$ cat config.mk
export PLATFORM = ihp-sg13g2
export DESIGN_NAME = fetch_buffer_flat
export DESIGN_NICKNAME = d
export VERILOG_FILES = /design/src/rtl/fetch_pkg.sv /design/src/rtl/fetch_buffer_if.sv /design/src/rtl/fetch_ring.sv /design/src/rtl/fetch_buffer.sv /design/src/flat_wrapper.sv
export SDC_FILE = /design/constraint.sdc
export NUM_CORES = 1
export LEC_CHECK = 0
export ABC_CLOCK_PERIOD_IN_PS = 9300
export BUFFER_PORTS_ARGS = -buffer_cell sg13g2_buf_2
export CORE_MARGIN = 25
export CORE_UTILIZATION = 55
export DETAILED_ROUTE_END_ITERATION = 12
export MAX_ROUTING_LAYER = Metal4
export PLACE_DENSITY = 0.78
export REMOVE_ABC_BUFFERS = 1
export SYNTH_ARGS = -nofsm -noshare
export SYNTH_HDL_FRONTEND = slang
export SYNTH_HIERARCHICAL = 1
export SYNTH_SLANG_ARGS = --single-unit
export TNS_END_PERCENT = 1
$ cat constraint.sdc
create_clock -name clk -period 9.3 [get_ports clk]
set_clock_uncertainty 0.05 [all_clocks]
set_input_delay 0 -clock clk [delete_from_list [all_inputs] [get_ports clk]]
set_output_delay 0 -clock clk [all_outputs]
set_load 0.02 [all_outputs]
$ cat src/rtl/fetch_pkg.sv
// Shared types and constants for the instruction-fetch front end.
package fetch_pkg;

   localparam int INSTR_BYTES   = 4;
   localparam int PC_ALIGN_BITS = $clog2(INSTR_BYTES);

   // Reference widths for the shared record types below.
   localparam int FETCH_XLEN  = 32;
   localparam int FETCH_PCLEN = 32;

   typedef struct packed {
      logic [FETCH_PCLEN-1:0] pc;
      logic [FETCH_XLEN-1:0]  instr;
      logic                   dv;
   } fetch_entry_t;

   typedef struct packed {
      logic                   valid;
      logic [FETCH_PCLEN-1:0] pc;
   } redirect_t;

   // Width of a counter that must be able to hold 0..depth inclusive.
   function automatic int cnt_width(input int depth);
      return $clog2(depth + 1);
   endfunction

endpackage

$ cat src/rtl/fetch_buffer_if.sv
// Bus bundle between the fetch buffer, instruction memory, the branch
// unit and decode. The master side is the fetch buffer itself.
interface fetch_buffer_if #(
   parameter int XLEN  = 32,
   parameter int PCLEN = 32,
   parameter int DEPTH = 4
);
   localparam int CW = $clog2(DEPTH + 1);

   logic             imem_req_valid;
   logic             imem_req_ready;
   logic [PCLEN-1:0] imem_req_addr;
   logic             imem_rsp_valid;
   logic [XLEN-1:0]  imem_rsp_data;
   logic             redirect_valid;
   logic [PCLEN-1:0] redirect_pc;
   logic             out_valid;
   logic             out_ready;
   logic [XLEN-1:0]  out_instr;
   logic [PCLEN-1:0] out_pc;
   logic [CW-1:0]    occupancy;

   modport master (
      output imem_req_valid, imem_req_addr,
      input  imem_req_ready,
      input  imem_rsp_valid, imem_rsp_data,
      input  redirect_valid, redirect_pc,
      output out_valid, out_instr, out_pc,
      input  out_ready,
      output occupancy
   );

   modport slave (
      input  imem_req_valid, imem_req_addr,
      output imem_req_ready,
      output imem_rsp_valid, imem_rsp_data,
      output redirect_valid, redirect_pc,
      input  out_valid, out_instr, out_pc,
      output out_ready,
      input  occupancy
   );

endinterface

$ cat src/rtl/fetch_ring.sv
// DEPTH-entry prefetch ring. Entries are allocated at the tail, filled
// in order at the fill pointer and retired at the head. A flush frees
// every entry at once; stale storage contents are harmless because an
// allocation always clears the data-valid bit.
module fetch_ring
   import fetch_pkg::*;
#(
   parameter int XLEN  = 32,
   parameter int PCLEN = 32,
   parameter int DEPTH = 4,
   localparam int PW   = $clog2(DEPTH),
   localparam int CW   = cnt_width(DEPTH)
) (
   input  logic             clk,
   input  logic             rst,
   input  logic             flush_i,
   input  logic             push_i,
   input  logic [PCLEN-1:0] push_pc_i,
   input  logic             fill_i,
   input  logic             fill_wr_i,
   input  logic [XLEN-1:0]  fill_data_i,
   input  logic             pop_i,
   output logic [PCLEN-1:0] head_pc_o,
   output logic [XLEN-1:0]  head_instr_o,
   output logic             head_dv_o,
   output logic [CW-1:0]    occ_o,
   output logic [CW-1:0]    pend_o
);

   logic [PCLEN-1:0] pc_q    [DEPTH];
   logic [XLEN-1:0]  instr_q [DEPTH];
   logic [DEPTH-1:0] dv_q;
   logic [PW-1:0]    head_q, fill_q, tail_q;
   logic [CW-1:0]    occ_q, pend_q;

   // Entry storage: allocation writes the PC, fill writes the instruction.
   always_ff @(posedge clk or posedge rst) begin
      if (rst) begin
         for (int i = 0; i < DEPTH; i++) begin
            pc_q[i]    <= '0;
            instr_q[i] <= '0;
         end
         dv_q <= '0;
      end else if (!flush_i) begin
         if (push_i) begin
            pc_q[tail_q] <= push_pc_i;
            dv_q[tail_q] <= 1'b0;
         end
         if (fill_i && fill_wr_i) begin
            instr_q[fill_q] <= fill_data_i;
            dv_q[fill_q]    <= 1'b1;
         end
      end
   end

   // Pointers and counters; a fill advances the pointer even when the
   // write is suppressed because the entry is being popped by bypass.
   always_ff @(posedge clk or posedge rst) begin
      if (rst) begin
         head_q <= '0;
         fill_q <= '0;
         tail_q <= '0;
         occ_q  <= '0;
         pend_q <= '0;
      end else if (flush_i) begin
         head_q <= '0;
         fill_q <= '0;
         tail_q <= '0;
         occ_q  <= '0;
         pend_q <= '0;
      end else begin
         if (push_i) tail_q <= tail_q + PW'(1);
         if (fill_i) fill_q <= fill_q + PW'(1);
         if (pop_i)  head_q <= head_q + PW'(1);
         occ_q  <= occ_q  + CW'(push_i) - CW'(pop_i);
         pend_q <= pend_q + CW'(push_i) - CW'(fill_i);
      end
   end

   assign head_pc_o    = pc_q[head_q];
   assign head_instr_o = instr_q[head_q];
   assign head_dv_o    = dv_q[head_q];
   assign occ_o        = occ_q;
   assign pend_o       = pend_q;

endmodule

$ cat src/rtl/fetch_buffer.sv
// Instruction-fetch front end with a decoupling prefetch ring.
// Generates sequential PCs, issues requests to instruction memory,
// accepts in-order responses and delivers instructions to decode.
// A redirect flushes the ring and discards responses still in flight.
// Optional build macro: FETCH_BUFFER_BYPASS_EN forwards a response
// straight to decode when it completes the only entry in the ring.
module fetch_buffer
   import fetch_pkg::*;
#(
   parameter int               XLEN     = 32,
   parameter int               PCLEN    = 32,
   parameter int               DEPTH    = 4,
   parameter logic [PCLEN-1:0] RESET_PC = '0
) (
   input  logic          clk,
   input  logic          reset,
   fetch_buffer_if.master bus
);

   localparam int               CW         = cnt_width(DEPTH);
   localparam logic [CW-1:0]    DEPTH_C    = CW'(DEPTH);
   localparam logic [PCLEN-1:0] PC_STEP    = PCLEN'(INSTR_BYTES);
   localparam logic [PCLEN-1:0] ALIGN_MASK = ~PCLEN'(INSTR_BYTES - 1);

   logic [PCLEN-1:0] pc_q, pc_d;
   logic [CW-1:0]    drop_q, drop_d;
   logic [CW:0]      drop_sum;
   logic [CW-1:0]    occ, pend;
   logic             req_fire, fill, fill_wr, pop;
   logic [PCLEN-1:0] head_pc;
   logic [XLEN-1:0]  head_instr;
   logic             head_dv;

   // Held low through reset so nothing is requested until it releases.
   assign bus.imem_req_valid = ~reset & (occ < DEPTH_C) & ~bus.redirect_valid;
   assign bus.imem_req_addr  = pc_q;
   assign bus.occupancy      = occ;

   assign req_fire = bus.imem_req_valid & bus.imem_req_ready;
   assign fill     = bus.imem_rsp_valid & ~bus.redirect_valid & (drop_q == '0);
   assign pop      = bus.out_valid & bus.out_ready;

`ifdef FETCH_BUFFER_BYPASS_EN
   logic bypass;
   assign bypass = fill & (occ == CW'(1)) & (pend == CW'(1));

   // Decode view: registered head, or the arriving beat when it completes the sole entry.
   always_comb begin
      bus.out_valid = ~bus.redirect_valid & (((occ != '0) & head_dv) | bypass);
      bus.out_instr = bypass ? bus.imem_rsp_data : head_instr;
      bus.out_pc    = head_pc;
      fill_wr       = fill & ~(bypass & bus.out_ready);
   end
`else
   // Decode view: registered head entry only.
   always_comb begin
      bus.out_valid = ~bus.redirect_valid & (occ != '0) & head_dv;
      bus.out_instr = head_instr;
      bus.out_pc    = head_pc;
      fill_wr       = fill;
   end
`endif

   // Next fetch PC: redirect target (word aligned) or sequential step.
   always_comb begin
      pc_d = pc_q;
      if (bus.redirect_valid) begin
         pc_d = bus.redirect_pc & ALIGN_MASK;
      end else if (req_fire) begin
         pc_d = pc_q + PC_STEP;
      end
   end

   // Orphaned-beat count: a redirect adds every still-pending entry, less
   // the beat arriving in the redirect cycle itself, which is discarded.
   always_comb begin
      drop_sum = {1'b0, drop_q} + {1'b0, pend};
      if (bus.imem_rsp_valid && (drop_sum != '0)) begin
         drop_sum = drop_sum - (CW+1)'(1);
      end
      drop_d = drop_q;
      if (bus.redirect_valid) begin
         drop_d = (drop_sum > {1'b0, DEPTH_C}) ? DEPTH_C : drop_sum[CW-1:0];
      end else if (bus.imem_rsp_valid && (drop_q != '0)) begin
         drop_d = drop_q - CW'(1);
      end
   end

   // Fetch PC and drop counter registers.
   always_ff @(posedge clk or posedge reset) begin
      if (reset) begin
         pc_q   <= RESET_PC;
         drop_q <= '0;
      end else begin
         pc_q   <= pc_d;
         drop_q <= drop_d;
      end
   end

   fetch_ring #(
      .XLEN  (XLEN),
      .PCLEN (PCLEN),
      .DEPTH (DEPTH)
   ) u_ring (
      .clk          (clk),
      .rst          (reset),
      .flush_i      (bus.redirect_valid),
      .push_i       (req_fire),
      .push_pc_i    (pc_q),
      .fill_i       (fill),
      .fill_wr_i    (fill_wr),
      .fill_data_i  (bus.imem_rsp_data),
      .pop_i        (pop),
      .head_pc_o    (head_pc),
      .head_instr_o (head_instr),
      .head_dv_o    (head_dv),
      .occ_o        (occ),
      .pend_o       (pend)
   );

endmodule

$ cat src/flat_wrapper.sv
// flat-port wrapper written by rule: the top's interface ports become plain ports
module fetch_buffer_flat import fetch_pkg::*;
#(
   parameter int               XLEN     = 32,
   parameter int               PCLEN    = 32,
   parameter int               DEPTH    = 4,
   parameter logic [PCLEN-1:0] RESET_PC = '0
)
  (clk, reset, bus_imem_req_valid, bus_imem_req_addr, bus_imem_req_ready, bus_imem_rsp_valid, bus_imem_rsp_data, bus_redirect_valid, bus_redirect_pc, bus_out_valid, bus_out_instr, bus_out_pc, bus_out_ready, bus_occupancy);
  fetch_buffer_if #(.XLEN(XLEN), .PCLEN(PCLEN), .DEPTH(DEPTH)) bus_i ();
  input  logic clk;
  input  logic reset;
  output wire logic [$bits(bus_i.imem_req_valid)-1:0] bus_imem_req_valid;
  output wire logic [$bits(bus_i.imem_req_addr)-1:0] bus_imem_req_addr;
  input wire logic [$bits(bus_i.imem_req_ready)-1:0] bus_imem_req_ready;
  input wire logic [$bits(bus_i.imem_rsp_valid)-1:0] bus_imem_rsp_valid;
  input wire logic [$bits(bus_i.imem_rsp_data)-1:0] bus_imem_rsp_data;
  input wire logic [$bits(bus_i.redirect_valid)-1:0] bus_redirect_valid;
  input wire logic [$bits(bus_i.redirect_pc)-1:0] bus_redirect_pc;
  output wire logic [$bits(bus_i.out_valid)-1:0] bus_out_valid;
  output wire logic [$bits(bus_i.out_instr)-1:0] bus_out_instr;
  output wire logic [$bits(bus_i.out_pc)-1:0] bus_out_pc;
  input wire logic [$bits(bus_i.out_ready)-1:0] bus_out_ready;
  output wire logic [$bits(bus_i.occupancy)-1:0] bus_occupancy;
  assign bus_imem_req_valid = bus_i.imem_req_valid;
  assign bus_imem_req_addr = bus_i.imem_req_addr;
  assign bus_i.imem_req_ready = bus_imem_req_ready;
  assign bus_i.imem_rsp_valid = bus_imem_rsp_valid;
  assign bus_i.imem_rsp_data = bus_imem_rsp_data;
  assign bus_i.redirect_valid = bus_redirect_valid;
  assign bus_i.redirect_pc = bus_redirect_pc;
  assign bus_out_valid = bus_i.out_valid;
  assign bus_out_instr = bus_i.out_instr;
  assign bus_out_pc = bus_i.out_pc;
  assign bus_i.out_ready = bus_out_ready;
  assign bus_occupancy = bus_i.occupancy;
  fetch_buffer #(.XLEN(XLEN), .PCLEN(PCLEN), .DEPTH(DEPTH), .RESET_PC(RESET_PC)) u_core (.clk(clk), .reset(reset), .bus(bus_i));
endmodule
$ cat ihp-sg13g2_excerpts/config.mk
# From ihp-sg13g2/config.mk (excerpt)
# A value set with ?= is a default, which the design's own settings replace.
export DONT_USE_CELLS += \
sg13g2_lgcp_1 \
sg13g2_sighold \
sg13g2_slgcp_1 \
sg13g2_dfrbp_2
export CORE_MARGIN ?= 17.5
export PLACE_DENSITY ?= 0.65
export MIN_ROUTING_LAYER    ?= Metal2
export MAX_ROUTING_LAYER    ?= Metal5
$ cat ihp-sg13g2_excerpts/tech.lef
# From ihp-sg13g2/lef/sg13g2_tech.lef (excerpt)
LAYER Metal1
  TYPE ROUTING ;
  DIRECTION HORIZONTAL ;
  PITCH 0.42 ;
  WIDTH 0.16 ;
END Metal1
LAYER Metal2
  TYPE ROUTING ;
  DIRECTION VERTICAL ;
  PITCH 0.48 ;
  WIDTH 0.20 ;
END Metal2
LAYER Metal3
  TYPE ROUTING ;
  DIRECTION HORIZONTAL ;
  PITCH 0.42 ;
  WIDTH 0.20 ;
END Metal3
LAYER Metal4
  TYPE ROUTING ;
  DIRECTION VERTICAL ;
  PITCH 0.48 ;
  WIDTH 0.20 ;
END Metal4
LAYER Metal5
  TYPE ROUTING ;
  DIRECTION HORIZONTAL ;
  PITCH 0.42 ;
  WIDTH 0.20 ;
END Metal5
# From ihp-sg13g2/lef/sg13g2_stdcell.lef (excerpt)
SITE CoreSite
  CLASS CORE ;
  SIZE 0.48 BY 3.78 ;
END CoreSite
$ cat ihp-sg13g2_excerpts/setRC.tcl
# From ihp-sg13g2/setRC.tcl (excerpt)
# kohm/um and pF/um, for estimates until the routed wires are extracted.
set_layer_rc -layer Metal2 -resistance 2.53519E-03 -capacitance 1.69121E-04
set_layer_rc -layer Metal3 -resistance 1.54329E-03 -capacitance 1.82832E-04
set_layer_rc -layer Metal4 -resistance 6.31424E-04 -capacitance 1.66454E-04
set_layer_rc -layer Metal5 -resistance 6.84051E-04 -capacitance 8.57431E-05
set_wire_rc -signal -resistance 2.07259E-03 -capacitance 1.73072E-04
set_wire_rc -clock -resistance 2.48603E-03 -capacitance 1.44812E-04
$ cat ihp-sg13g2_excerpts/cells.lib
/* Parts of the Liberty data used for synthesis and timing (excerpt, values as in the source). It
   holds, for a selection of cell families, the type with the most total area after synthesis. Some
   cells of the worst setup path after synthesis are included. Delay tables are given for some arcs
   of that path, cut to the rows and columns near its slews and loads. Where several tables fit an
   arc's edges, the slowest sets its delay; tables that set no delay on this path are left out.
   Everything else is left out. */
/* ihp-sg13g2/lib/sg13g2_stdcell_typ_1p20V_25C.lib */
library (sg13g2_stdcell_typ_1p20V_25C) {
  delay_model : table_lookup;
  capacitive_load_unit (1,pf);
  leakage_power_unit : "1pW";
  time_unit : "1ns";
  voltage_unit : "1V";
  nom_temperature : 25;
  nom_voltage : 1.2;
  operating_conditions (sg13g2_stdcell_typ_1p20V_25C) {
    process : 1;
    temperature : 25;
    voltage : 1.2;
  }
  lu_table_template (TIMING_DELAY_7x7ds1) {
    variable_1 : input_net_transition;
    variable_2 : total_output_net_capacitance;
  }
  cell (sg13g2_and2_1) {
    area : 9.072;
    pin (X) {
      direction : "output";
      function : "(A*B)";
      timing () {
        related_pin : "B";
        timing_sense : positive_unate;
        timing_type : combinational;
        cell_rise (TIMING_DELAY_7x7ds1) {
          index_1 ("0.174, 0.3294");
          index_2 ("0.001, 0.0234");
          values ( \
            "0.12286, 0.19369", \
            "0.153264, 0.226618" \
          );
        }
      }
    }
    pin (A) {
      direction : "input";
      capacitance : 0.00254256;
      rise_capacitance : 0.00254437;
      fall_capacitance : 0.00254074;
    }
    pin (B) {
      direction : "input";
      capacitance : 0.00253612;
      rise_capacitance : 0.0025895;
      fall_capacitance : 0.00248274;
    }
  }
  cell (sg13g2_buf_16) {
    area : 45.36;
    cell_leakage_power : 1385.39;
    pin (X) {
      direction : "output";
      function : "A";
    }
    pin (A) {
      direction : "input";
      capacitance : 0.0170499;
      rise_capacitance : 0.0173358;
      fall_capacitance : 0.016764;
    }
  }
  cell (sg13g2_buf_2) {
    area : 9.072;
    pin (X) {
      direction : "output";
      function : "A";
      timing () {
        related_pin : "A";
        timing_sense : positive_unate;
        timing_type : combinational;
        cell_rise (TIMING_DELAY_7x7ds1) {
          index_1 ("0.0186, 0.0966, 0.174");
          index_2 ("0.0468, 0.078, 0.1296");
          values ( \
            "0.126202, 0.169967, 0.241918", \
            "0.164723, 0.20844, 0.280341", \
            "0.190429, 0.234213, 0.306203" \
          );
        }
      }
    }
    pin (A) {
      direction : "input";
      capacitance : 0.00261926;
      rise_capacitance : 0.002663;
      fall_capacitance : 0.00257552;
    }
  }
  cell (sg13g2_dfrbpq_1) {
    area : 48.9888;
    cell_leakage_power : 510.516;
    pin (Q) {
      direction : "output";
      function : "IQ";
      timing () {
        related_pin : "CLK";
        timing_sense : non_unate;
        timing_type : rising_edge;
        cell_rise (TIMING_DELAY_7x7ds1) {
          index_1 ("0.0186, 0.0966, 0.174");
          index_2 ("0.001, 0.0234");
          values ( \
            "0.156312, 0.221556", \
            "0.193883, 0.259702", \
            "0.219552, 0.28525" \
          );
        }
      }
    }
    pin (CLK) {
      direction : "input";
      capacitance : 0.00276968;
      rise_capacitance : 0.00296935;
      fall_capacitance : 0.00253673;
    }
    pin (D) {
      direction : "input";
      capacitance : 0.00141962;
      rise_capacitance : 0.00140953;
      fall_capacitance : 0.00142972;
    }
    pin (RESET_B) {
      direction : "input";
      capacitance : 0.00508666;
      rise_capacitance : 0.00509659;
      fall_capacitance : 0.00507838;
    }
    ff (IQ,IQN) {
      clear : "RESET_B'";
      clocked_on : "CLK";
      next_state : "D";
    }
  }
  cell (sg13g2_inv_1) {
    area : 5.4432;
    pin (Y) {
      direction : "output";
      function : "!(A)";
      timing () {
        related_pin : "A";
        timing_sense : negative_unate;
        timing_type : combinational;
        cell_fall (TIMING_DELAY_7x7ds1) {
          index_1 ("0.0186, 0.0966");
          index_2 ("0.001, 0.0234");
          values ( \
            "0.0198838, 0.0721482", \
            "0.0396842, 0.11785" \
          );
        }
      }
    }
    pin (A) {
      direction : "input";
      capacitance : 0.00286745;
      rise_capacitance : 0.0029192;
      fall_capacitance : 0.00281571;
    }
  }
  cell (sg13g2_mux2_1) {
    area : 18.144;
    cell_leakage_power : 246.339;
    pin (X) {
      direction : "output";
      function : "(!S*A0)+(S*A1)";
      timing () {
        related_pin : "A0";
        timing_sense : positive_unate;
        timing_type : combinational;
        cell_rise (TIMING_DELAY_7x7ds1) {
          index_1 ("0.0186, 0.0966");
          index_2 ("0.001, 0.0234");
          values ( \
            "0.0777625, 0.147273", \
            "0.112718, 0.182556" \
          );
        }
      }
      timing () {
        related_pin : "S";
        timing_sense : negative_unate;
        timing_type : combinational;
        when : "(A0 * !A1)";
        cell_fall (TIMING_DELAY_7x7ds1) {
          index_1 ("0.0186, 0.0966, 0.174");
          index_2 ("0.001, 0.0234, 0.039");
          values ( \
            "0.138607, 0.204684, 0.240811", \
            "0.171992, 0.237997, 0.274246", \
            "0.193266, 0.259153, 0.295551" \
          );
        }
      }
    }
    pin (A0) {
      direction : "input";
      capacitance : 0.00278055;
      rise_capacitance : 0.00282301;
      fall_capacitance : 0.00273808;
    }
    pin (A1) {
      direction : "input";
      capacitance : 0.00288461;
      rise_capacitance : 0.0029269;
      fall_capacitance : 0.00284232;
    }
    pin (S) {
      direction : "input";
      capacitance : 0.00505031;
      rise_capacitance : 0.00509659;
      fall_capacitance : 0.00500403;
    }
  }
  cell (sg13g2_nand2_1) {
    area : 7.2576;
    cell_leakage_power : 81.2456;
    pin (Y) {
      direction : "output";
      function : "!(A*B)";
    }
    pin (A) {
      direction : "input";
      capacitance : 0.00288593;
      rise_capacitance : 0.00292764;
      fall_capacitance : 0.00284422;
    }
    pin (B) {
      direction : "input";
      capacitance : 0.00297812;
      rise_capacitance : 0.00309603;
      fall_capacitance : 0.0028602;
    }
  }
  cell (sg13g2_nor2b_1) {
    area : 9.072;
    pin (Y) {
      direction : "output";
      function : "!(A+!B_N)";
      timing () {
        related_pin : "B_N";
        timing_sense : positive_unate;
        timing_type : combinational;
        cell_rise (TIMING_DELAY_7x7ds1) {
          index_1 ("0.0186, 0.0966");
          index_2 ("0.001, 0.0234");
          values ( \
            "0.0718906, 0.203199", \
            "0.105429, 0.236985" \
          );
        }
      }
    }
    pin (A) {
      direction : "input";
      capacitance : 0.00292348;
      rise_capacitance : 0.00299738;
      fall_capacitance : 0.00284958;
    }
    pin (B_N) {
      direction : "input";
      capacitance : 0.00226593;
      rise_capacitance : 0.00229613;
      fall_capacitance : 0.00223574;
    }
  }
  cell (sg13g2_o21ai_1) {
    area : 9.072;
    cell_leakage_power : 126.64;
    pin (Y) {
      direction : "output";
      function : "!((A1+A2)*B1)";
    }
    pin (A1) {
      direction : "input";
      capacitance : 0.00337155;
      rise_capacitance : 0.00346418;
      fall_capacitance : 0.00327892;
    }
    pin (A2) {
      direction : "input";
      capacitance : 0.0033406;
      rise_capacitance : 0.00352754;
      fall_capacitance : 0.00315366;
    }
    pin (B1) {
      direction : "input";
      capacitance : 0.00320963;
      rise_capacitance : 0.00329962;
      fall_capacitance : 0.00311964;
    }
  }
}
# Yosys cells after proc, flatten, opt, wreduce, memory -nomap -nowiden
# Cells that the tools add are included.
classes:
  reduce_logical: 16
  n_lt_le_gt_ge: 12
  add_sub_neg: 11
  n_mux: 35
  bitwise_logic: 16
ops:
  columns: ["cell", "n"]
  rows:
  - ["bitwise mux 128 bit", 2]
  - ["two-way mux 32 bit", 8]
  - ["binary-select mux 32 bit (select 2 bit)", 2]
  - ["demux 32 bit (select 2 bit)", 2]
  - ["adder 32 x 3 -> 32 bit, second input constant", 1]
  - ["two-way mux 4 bit", 4]
  - ["two-way mux 3 bit", 5]
  - ["two-way mux 2 bit", 6]
  - [">= comparator 3 bit, second input constant", 3]
  - ["< comparator 2 x 3 -> 1 bit, second input constant", 3]
  - ["inverter 2 -> 3 bit", 3]
  - ["bitwise AND 1 bit", 8]
  - ["nonzero test 2 bit", 4]
  - ["adder 2 x 1 -> 2 bit, second input constant", 3]
  - ["adder 3 x 1 -> 3 bit", 2]
  - ["logical AND 1 bit", 6]
  - ["< comparator 3 x 1 -> 1 bit, second input constant", 2]
  - ["nonzero test 3 bit", 2]
  - ["subtractor 3 x 1 -> 3 bit", 2]
  - ["adder 3 x 3 -> 4 bit", 1]
  - ["bitwise AND 4 bit", 1]
  - ["demux 1 bit (select 2 bit)", 2]
  - [">= comparator 2 x 1 -> 1 bit, second input constant", 2]
  - ["> comparator 4 x 3 -> 1 bit, second input constant", 1]
  - ["11 further kinds", 15]
word_totals:
  in_bits: 70
  wordCells: 106
  regBits: 307

# Longest topological paths before layout
logic_depth:
  depth_word: 10
  mapped_depth: 10
  depth_no_buf: 7

# Modules after synthesis
# Netlist, hierarchy kept.
modules_own_cells:
  columns: ["mod", "cells_each", "instances", "seq_area_each_um2", "area_per_inst_um2"]
  rows:
  - ["fetch_ring", 709, 1, 13325.0, 22226.3]
  - ["fetch_buffer", 251, 1, 1616.6, 3715.8]

# Worst setup path after synthesis
# OpenSTA, ideal clock, no wires.
synth_path:
  kind: "register to register"
  from: "register u_core.u_ring.head_q[1]"
  to: "register u_core.u_ring.occ_q[1], in the netlist u_core/u_ring/occ_o[1]"
  arrival_ns: 1.599
  path_stages_with_launch: 11
  n_path_buf: 3
  t_required_ns: 9.128
  setup_ns: 0.122
  setup_slack_ns: 7.529
  path_cell_list: "dfrbpq_1 > buf_1 > buf_2 > buf_2 > mux4_1 > inv_1 > nor3_1 > and2_1 > nor2b_1 > mux2_1 > mux2_1"
synth_between:
  elab_chain_cells: 6
synth_lines:
  columns: ["item", "line_no", "rtl"]
  rows:
  - ["from (decl)", "fetch_ring.sv:33", "logic [PW-1:0] head_q, fill_q, tail_q;"]
  - ["from (signal assigned)", "fetch_ring.sv:74", "if (pop_i) head_q <= head_q + PW'(1);"]
  - ["binary-select mux 1 bit (select 2 bit)", "fetch_ring.sv:82", "assign head_dv_o = dv_q[head_q];"]
  - ["two-way mux 1 bit (implied by the code)", "fetch_ring.sv:82", null]
  - ["via u_core.head_dv", "fetch_buffer.sv:32", "logic head_dv;"]
  - ["bitwise AND 1 bit", "fetch_buffer.sv:57", "bus.out_valid = ~bus.redirect_valid & (occ != '0) & head_dv;"]
  - ["via bus_out_valid", "flat_wrapper.sv:20", "output wire logic [$bits(bus_i.out_valid)-1:0] bus_out_valid;"]
  - ["bitwise AND 1 bit", "fetch_buffer.sv:41", "assign pop = bus.out_valid & bus.out_ready;"]
  - ["via u_core.pop", "fetch_buffer.sv:29", "logic req_fire, fill, fill_wr, pop;"]
  - ["subtractor 3 x 1 -> 3 bit", "fetch_ring.sv:75", "occ_q <= occ_q + CW'(push_i) - CW'(pop_i);"]
  - ["two-way mux 3 bit", "fetch_ring.sv:65", "end else if (flush_i) begin"]
  - ["to (signal assigned)", "fetch_ring.sv:75", null]
  - ["to (decl)", "fetch_ring.sv:34", "logic [CW-1:0] occ_q, pend_q;"]
# The timed path passes the listed nets, and every way through them passes these cells. The select of a mux whose other input is x is not followed.
# A chain may end at the register's enable or synchronous reset.

# Worst setup path after layout
layout_path:
  from: "register u_core.drop_q[0]"
  to: "register u_core/u_ring/instr_q[118] in the netlist's numbering"
layout_between:
  elab_chain_cells: 3
layout_lines:
  columns: ["item", "line_no", "rtl"]
  rows:
  - ["from (decl)", "fetch_buffer.sv:26", "logic [CW-1:0] drop_q, drop_d;"]
  - ["from (signal assigned)", "fetch_buffer.sv:96", "drop_q <= drop_d;"]
  - ["logical NOT 3 bit", "fetch_buffer.sv:40", "assign fill = bus.imem_rsp_valid & ~bus.redirect_valid & (drop_q == '0);"]
  - ["bitwise AND 1 bit", "fetch_buffer.sv:40", null]
  - ["via u_core.fill", "fetch_buffer.sv:29", null]
  - ["AND reduction 2 bit (no line)", null, null]
  - ["to (signal, indexed assignment)", "fetch_ring.sv:50", "instr_q[fill_q] <= fill_data_i;"]
  - ["to (decl)", "fetch_ring.sv:31", "logic [XLEN-1:0] instr_q [DEPTH];"]
# The timed path passes the listed nets, and every way through them passes these cells.

# The excerpt's cells in the synthesized netlist
synth_cell_usage:
  columns: ["lib_cell", "n", "total_area_um2"]
  rows:
  - ["dfrbpq_1", 305, 14941.6]
  - ["mux2_1", 262, 4753.7]
  - ["buf_16", 13, 589.7]
  - ["o21ai_1", 32, 290.3]
  - ["nand2_1", 37, 268.5]
  - ["buf_2", 22, 199.6]
  - ["nor2b_1", 18, 163.3]
  - ["and2_1", 11, 99.8]
  - ["inv_1", 13, 70.8]
  - ["types not in the excerpt (24)", 247, 4564.8]
  - ["all cells", 960, 25942.1]

# Slew, load and delay along the worst setup path after synthesis
# OpenSTA, ideal clock, no wires.
synth_launch:
  kind: "register to register"
  launch_clock_arrival_ns: 0.0000
synth_path_arcs:
  columns: ["lib_cell", "pins", "edge_in_out", "input_transition_ns", "fanout", "load_cap_pF", "cell_delay_ns"]
  rows:
  - ["dfrbpq_1", "CLK to Q", "rise to rise", 0.0000, 1, 0.0023, 0.1511]
  - ["buf_1", "A to X", "rise to rise", 0.0221, 3, 0.0076, 0.0706]
  - ["buf_2", "A to X", "rise to rise", 0.0412, 10, 0.0696, 0.1694]
  - ["buf_2", "A to X", "rise to rise", 0.1503, 10, 0.0507, 0.1881]
  - ["mux4_1", "S1 to X", "rise to rise", 0.1131, 1, 0.0029, 0.1145]
  - ["inv_1", "A to Y", "rise to fall", 0.0384, 1, 0.0030, 0.0303]
  - ["nor3_1", "B to Y", "fall to rise", 0.0200, 2, 0.0226, 0.2635]
  - ["and2_1", "B to X", "rise to rise", 0.3141, 5, 0.0193, 0.2100]
  - ["nor2b_1", "B_N to Y", "rise to rise", 0.0932, 2, 0.0059, 0.1328]
  - ["mux2_1", "A0 to X", "rise to rise", 0.0822, 1, 0.0051, 0.1190]
  - ["mux2_1", "S to X", "rise to fall", 0.0417, 1, 0.0014, 0.1498]
synth_path_end:
  arrival_ns: 1.5990
  t_required_ns: 9.1282
  setup_slack_ns: 7.5292

==> PnR_summary.wiki <==
{| class="wikitable"
! Metric !! Value
|-
| Count of filler cells inserted in the layout || just over 2000
|-
| CP cell instances || nand2b_1 > nor4_1 > nand3b_1 > nor3_2 > buf_1 > buf_1 > mux2_1
|-
| DIE AREA || between 70000 and 80000 µm²
|-
| Crit-path leading delay family || simple AND/OR/NAND/NOR gates
|-
| # rows || 57
|-
| Fin crit share || 0.287
|-
| Initial Utilization || 0.556
|-
| Warnings from Yosys || 5
|-
| Vias in the first global route || between 9000 and 10000
|-
| Worst hold path class || in -> reg
|-
| Buf+Inv Stages, Crit Path || 2
|-
| Max-slew headroom at the worst pin || 0.757
|-
| Critical path launch point type || flip-flop
|-
| Pins over their fanout limit || 0
|-
| Final total negative setup slack || 0 ps
|-
| Count of inserted tapcells || 0
|-
| Sum of routed wire length over all layers || ~48 mm
|-
| Most common flop cell mapped by yosys || sg13g2_dfrbpq_1
|-
| DRC || 0
|-
| Cells resized by post-CTS repair || 0
|-
| Die outline width || about 270 µm
|-
| Post-synth top area share || 0.576
|-
| Total number of vias || 8846
|-
| Tot Pwr || 3.51 mW
|-
| Placer congestion estimate || 0.667
|-
| Total clock buffers created by CTS || 48
|-
| Insertion delay of the later-clocked pin in the worst-skew pair || roughly 300 ps
|-
| Cell types with the largest area share after synthesis || sg13g2_dfrbpq_1 (58%), sg13g2_mux2_1 (18%), sg13g2_mux4_1 (9.5%)
|-
| Worst-margin pin slew || ~610 ps
|-
| Hold Vio Cnt, Final || 0
|-
| Synthesis-to-layout area growth || 17.6%
|-
| Number of antenna violations at the first check in global routing || 0
|-
| Number of distinct library cells after synthesis || 33
|-
| Combined area of all synthesized cells || 25900 µm²
|-
| Total global-route track usage || 0.119
|-
| Total of endpoints with negative setup slack in the final report || 0
|-
| Number of vias per cell || 6.67
|-
| Mean Syn Cell Area || 27.0 µm²
|-
| Register area share after synthesis || 0.576
|-
| Critical path data required time || between 9000 and 10000 ps
|-
| Kind of critical path || reg -> reg
|-
| Largest fanout on the critical path || 8
|-
| Clock tree root driver cell || sg13g2_buf_8
|-
| Most frequent cells after synthesis || sg13g2_dfrbpq_1 (305), sg13g2_mux2_1 (262), sg13g2_mux4_1 (65)
|-
| Cell type with the highest aggregate area in the netlist || sg13g2_dfrbpq_1
|-
| Most common cell in the synthesized netlist || sg13g2_dfrbpq_1
|-
| Height of the die || around 270 µm
|-
| Post-detailed-route count of antenna-violating nets || 0
|-
| Overflow after GRT || 0
|-
| Clock transition at the registers of the reported paths || 20 ps
|-
| Clock tree from TritonCTS || done
|-
| Area of the core || approximately 47000 µm²
|-
| Most prevalent standard cell on the critical path || sg13g2_buf_1
|-
| Post-Syn Instances || 960
|-
| FF+latch count, synth || between 300 and 400
|-
| Fraction of final layout cells with drive strength greater than 1 || 0.167
|-
| Ant diodes || 0
|-
| Wire length of the first global-routing pass || 73.7 mm
|-
| Average routed wire per standard cell || ~36 µm
|-
| Final net count || 1395
|-
| First-pass iteration count of the detailed router || 4
|-
| Final-report max-slew violation count || 0
|-
| CTS Buffer Depth || 3
|-
| Post-route worst setup slack || 6640 ps
|-
| Worst vdd ir || roughly 1.4 mV
|-
| H-tree Lvls || 3
|-
| Crit path time final || roughly 2700 ps
|-
| Unrepaired setup endpoints after global routing || false
|-
| Multi-input combinational cell area || 9760 µm²
|-
| Data arrival time of the critical path || roughly 2800 ps
|-
| DR iter-0 viols || around 330
|-
| Final HPWL DP || ~35 mm
|-
| Leak Pwr || ~1300 nW
|-
| TritonCTS sink count || 305
|-
| Pin count of the biggest net entering global routing || 9
|-
| Pre-CTS setup slack || between 6000 and 7000 ps
|-
| Power per standard cell area || 115 nW/µm²
|-
| Peak Freq || 0.375 GHz
|-
| Slowest stage cell, crit path || sg13g2_nor4_1
|-
| Register Area || 14900 µm²
|-
| Endpoint class of the critical path || flip-flop
|-
| Number of primary I/O pins || around 170
|-
| Count of port buffers added during placement || about 170
|-
| Run status || completed
|-
| Delay of the slowest cell on the worst path || about 500 ps
|-
| Max capacitance violation total || 0
|}
## metrics by stage
step                hold slack (ps)  instance area, µm²  instances   util
finish                         31.2               30500       1326  0.654
global route                   29.8               30500       1326  0.654
CTS                            1.18               30500       1326  0.654
detailed placement              120               27300       1209  0.586
global placement                120               27300       1209  0.586
floorplan                      5.62               24800        905      -
## worst reg2reg max path: cells and delay by family, from the launching register on
kind / cells / stage delay, ps
and+or+nand+nor: 4 / 1420
DFF: 1 / 220
muxes: 1 / 240
buffers and inverters: 2 / 600
## state kept, by name (all words and copies together), names as in the netlist, 3 cells and up
register	flops
u_core/bus.imem_req_addr	30
u_core/drop_q	3
u_core/u_ring/dv_q	4
u_core/u_ring/instr_q	128
u_core/u_ring/occ_o	3
u_core/u_ring/pc_q	128
u_core/u_ring/pend_o	3
## report_power, final
group          switching (mW)  internal (mW)
clock network           0.370          0.710
registers              0.0596           1.96
logic                   0.191          0.219
total                   0.620           2.89
## path summary, 6_finish.rpt
| check | startpoint | endpoint | slack, ps | cells past startpoint |
|---|---|---|---|---|
| min | bus_imem_req_ready | u_core/bus.imem_req_addr[2] | 30 | 4 |
| max reg2reg | u_core/drop_q[0] | u_core/u_ring/instr_q[118] | 6640 | 7 |
| min in group asynchronous | reset | u_core/u_ring/pc_q[81] | 380 | 3 |
| min reg2reg | u_core/u_ring/dv_q[3] | u_core/u_ring/dv_q[3] | 260 | 1 |
| max in group asynchronous | reset | u_core/u_ring/instr_q[84] | 7430 | 9 |
| max | u_core/drop_q[0] | u_core/u_ring/instr_q[118] | 6640 | 7 |
## cells by family after synthesis
logic type,Yosys count,share of synthesized area
XOR/XNOR,31,0.0173
other,1,0.000280
AND/OR/NAND/NOR,171,0.0619
multiplexers,327,0.279
AO/OA/AOI/OAI,48,0.0181
buffers and inverters,77,0.0477
flip-flops,305,0.576
## layout make-up
cell class,count,area share
flip-flops and latches,305,0.490
multi-input cells,577,0.320
repair buffers,370,0.118
clock buffers,50,0.0679
tie cells,10,0.00238
inverters,13,0.00232
clock inverters,1,0.000178
## what timing repair did
item	in CTS	in global routing
endpoints found under the hold margin	163	0
setup buffers	0	0
hold buffers	66	0
## per-layer routing
metal / part of all wire / wire, µm / GRT usage / up-vias
Metal1: - / - / - / 4556
Metal2: 0.52 / 25000 / 0.205 / 4183
Metal3: 0.46 / 22000 / 0.143 / 107
Metal4: 0.017 / 823 / 0.00268 / 0
Metal5: 0 / 0 / - / -
## cell usage in the layout (no fill, tap or decap), types with 4 or more instances in the layout
master,n
sg13g2_nand3b_1,4
sg13g2_mux2_1,262
sg13g2_a22oi_1,5
sg13g2_or2_1,4
sg13g2_xor2_1,16
sg13g2_nand3_1,18
sg13g2_buf_16,41
sg13g2_nand2b_1,6
sg13g2_nand4_1,14
sg13g2_or4_1,7
sg13g2_buf_2,166
sg13g2_tielo,10
sg13g2_dlygate4sd3_1,66
sg13g2_buf_1,138
sg13g2_buf_8,9
sg13g2_and2_1,11
sg13g2_nor2b_1,18
sg13g2_a21oi_1,4
sg13g2_xnor2_1,15
sg13g2_nor2_1,24
sg13g2_dfrbpq_1,305
sg13g2_nor3_2,4
sg13g2_inv_1,14
sg13g2_nor3_1,8
sg13g2_and4_1,4
sg13g2_mux4_1,65
sg13g2_nand2_1,37
sg13g2_a21o_1,7
sg13g2_and3_1,5
sg13g2_o21ai_1,32
No activity file was read; power rests on OpenSTA's default activity.
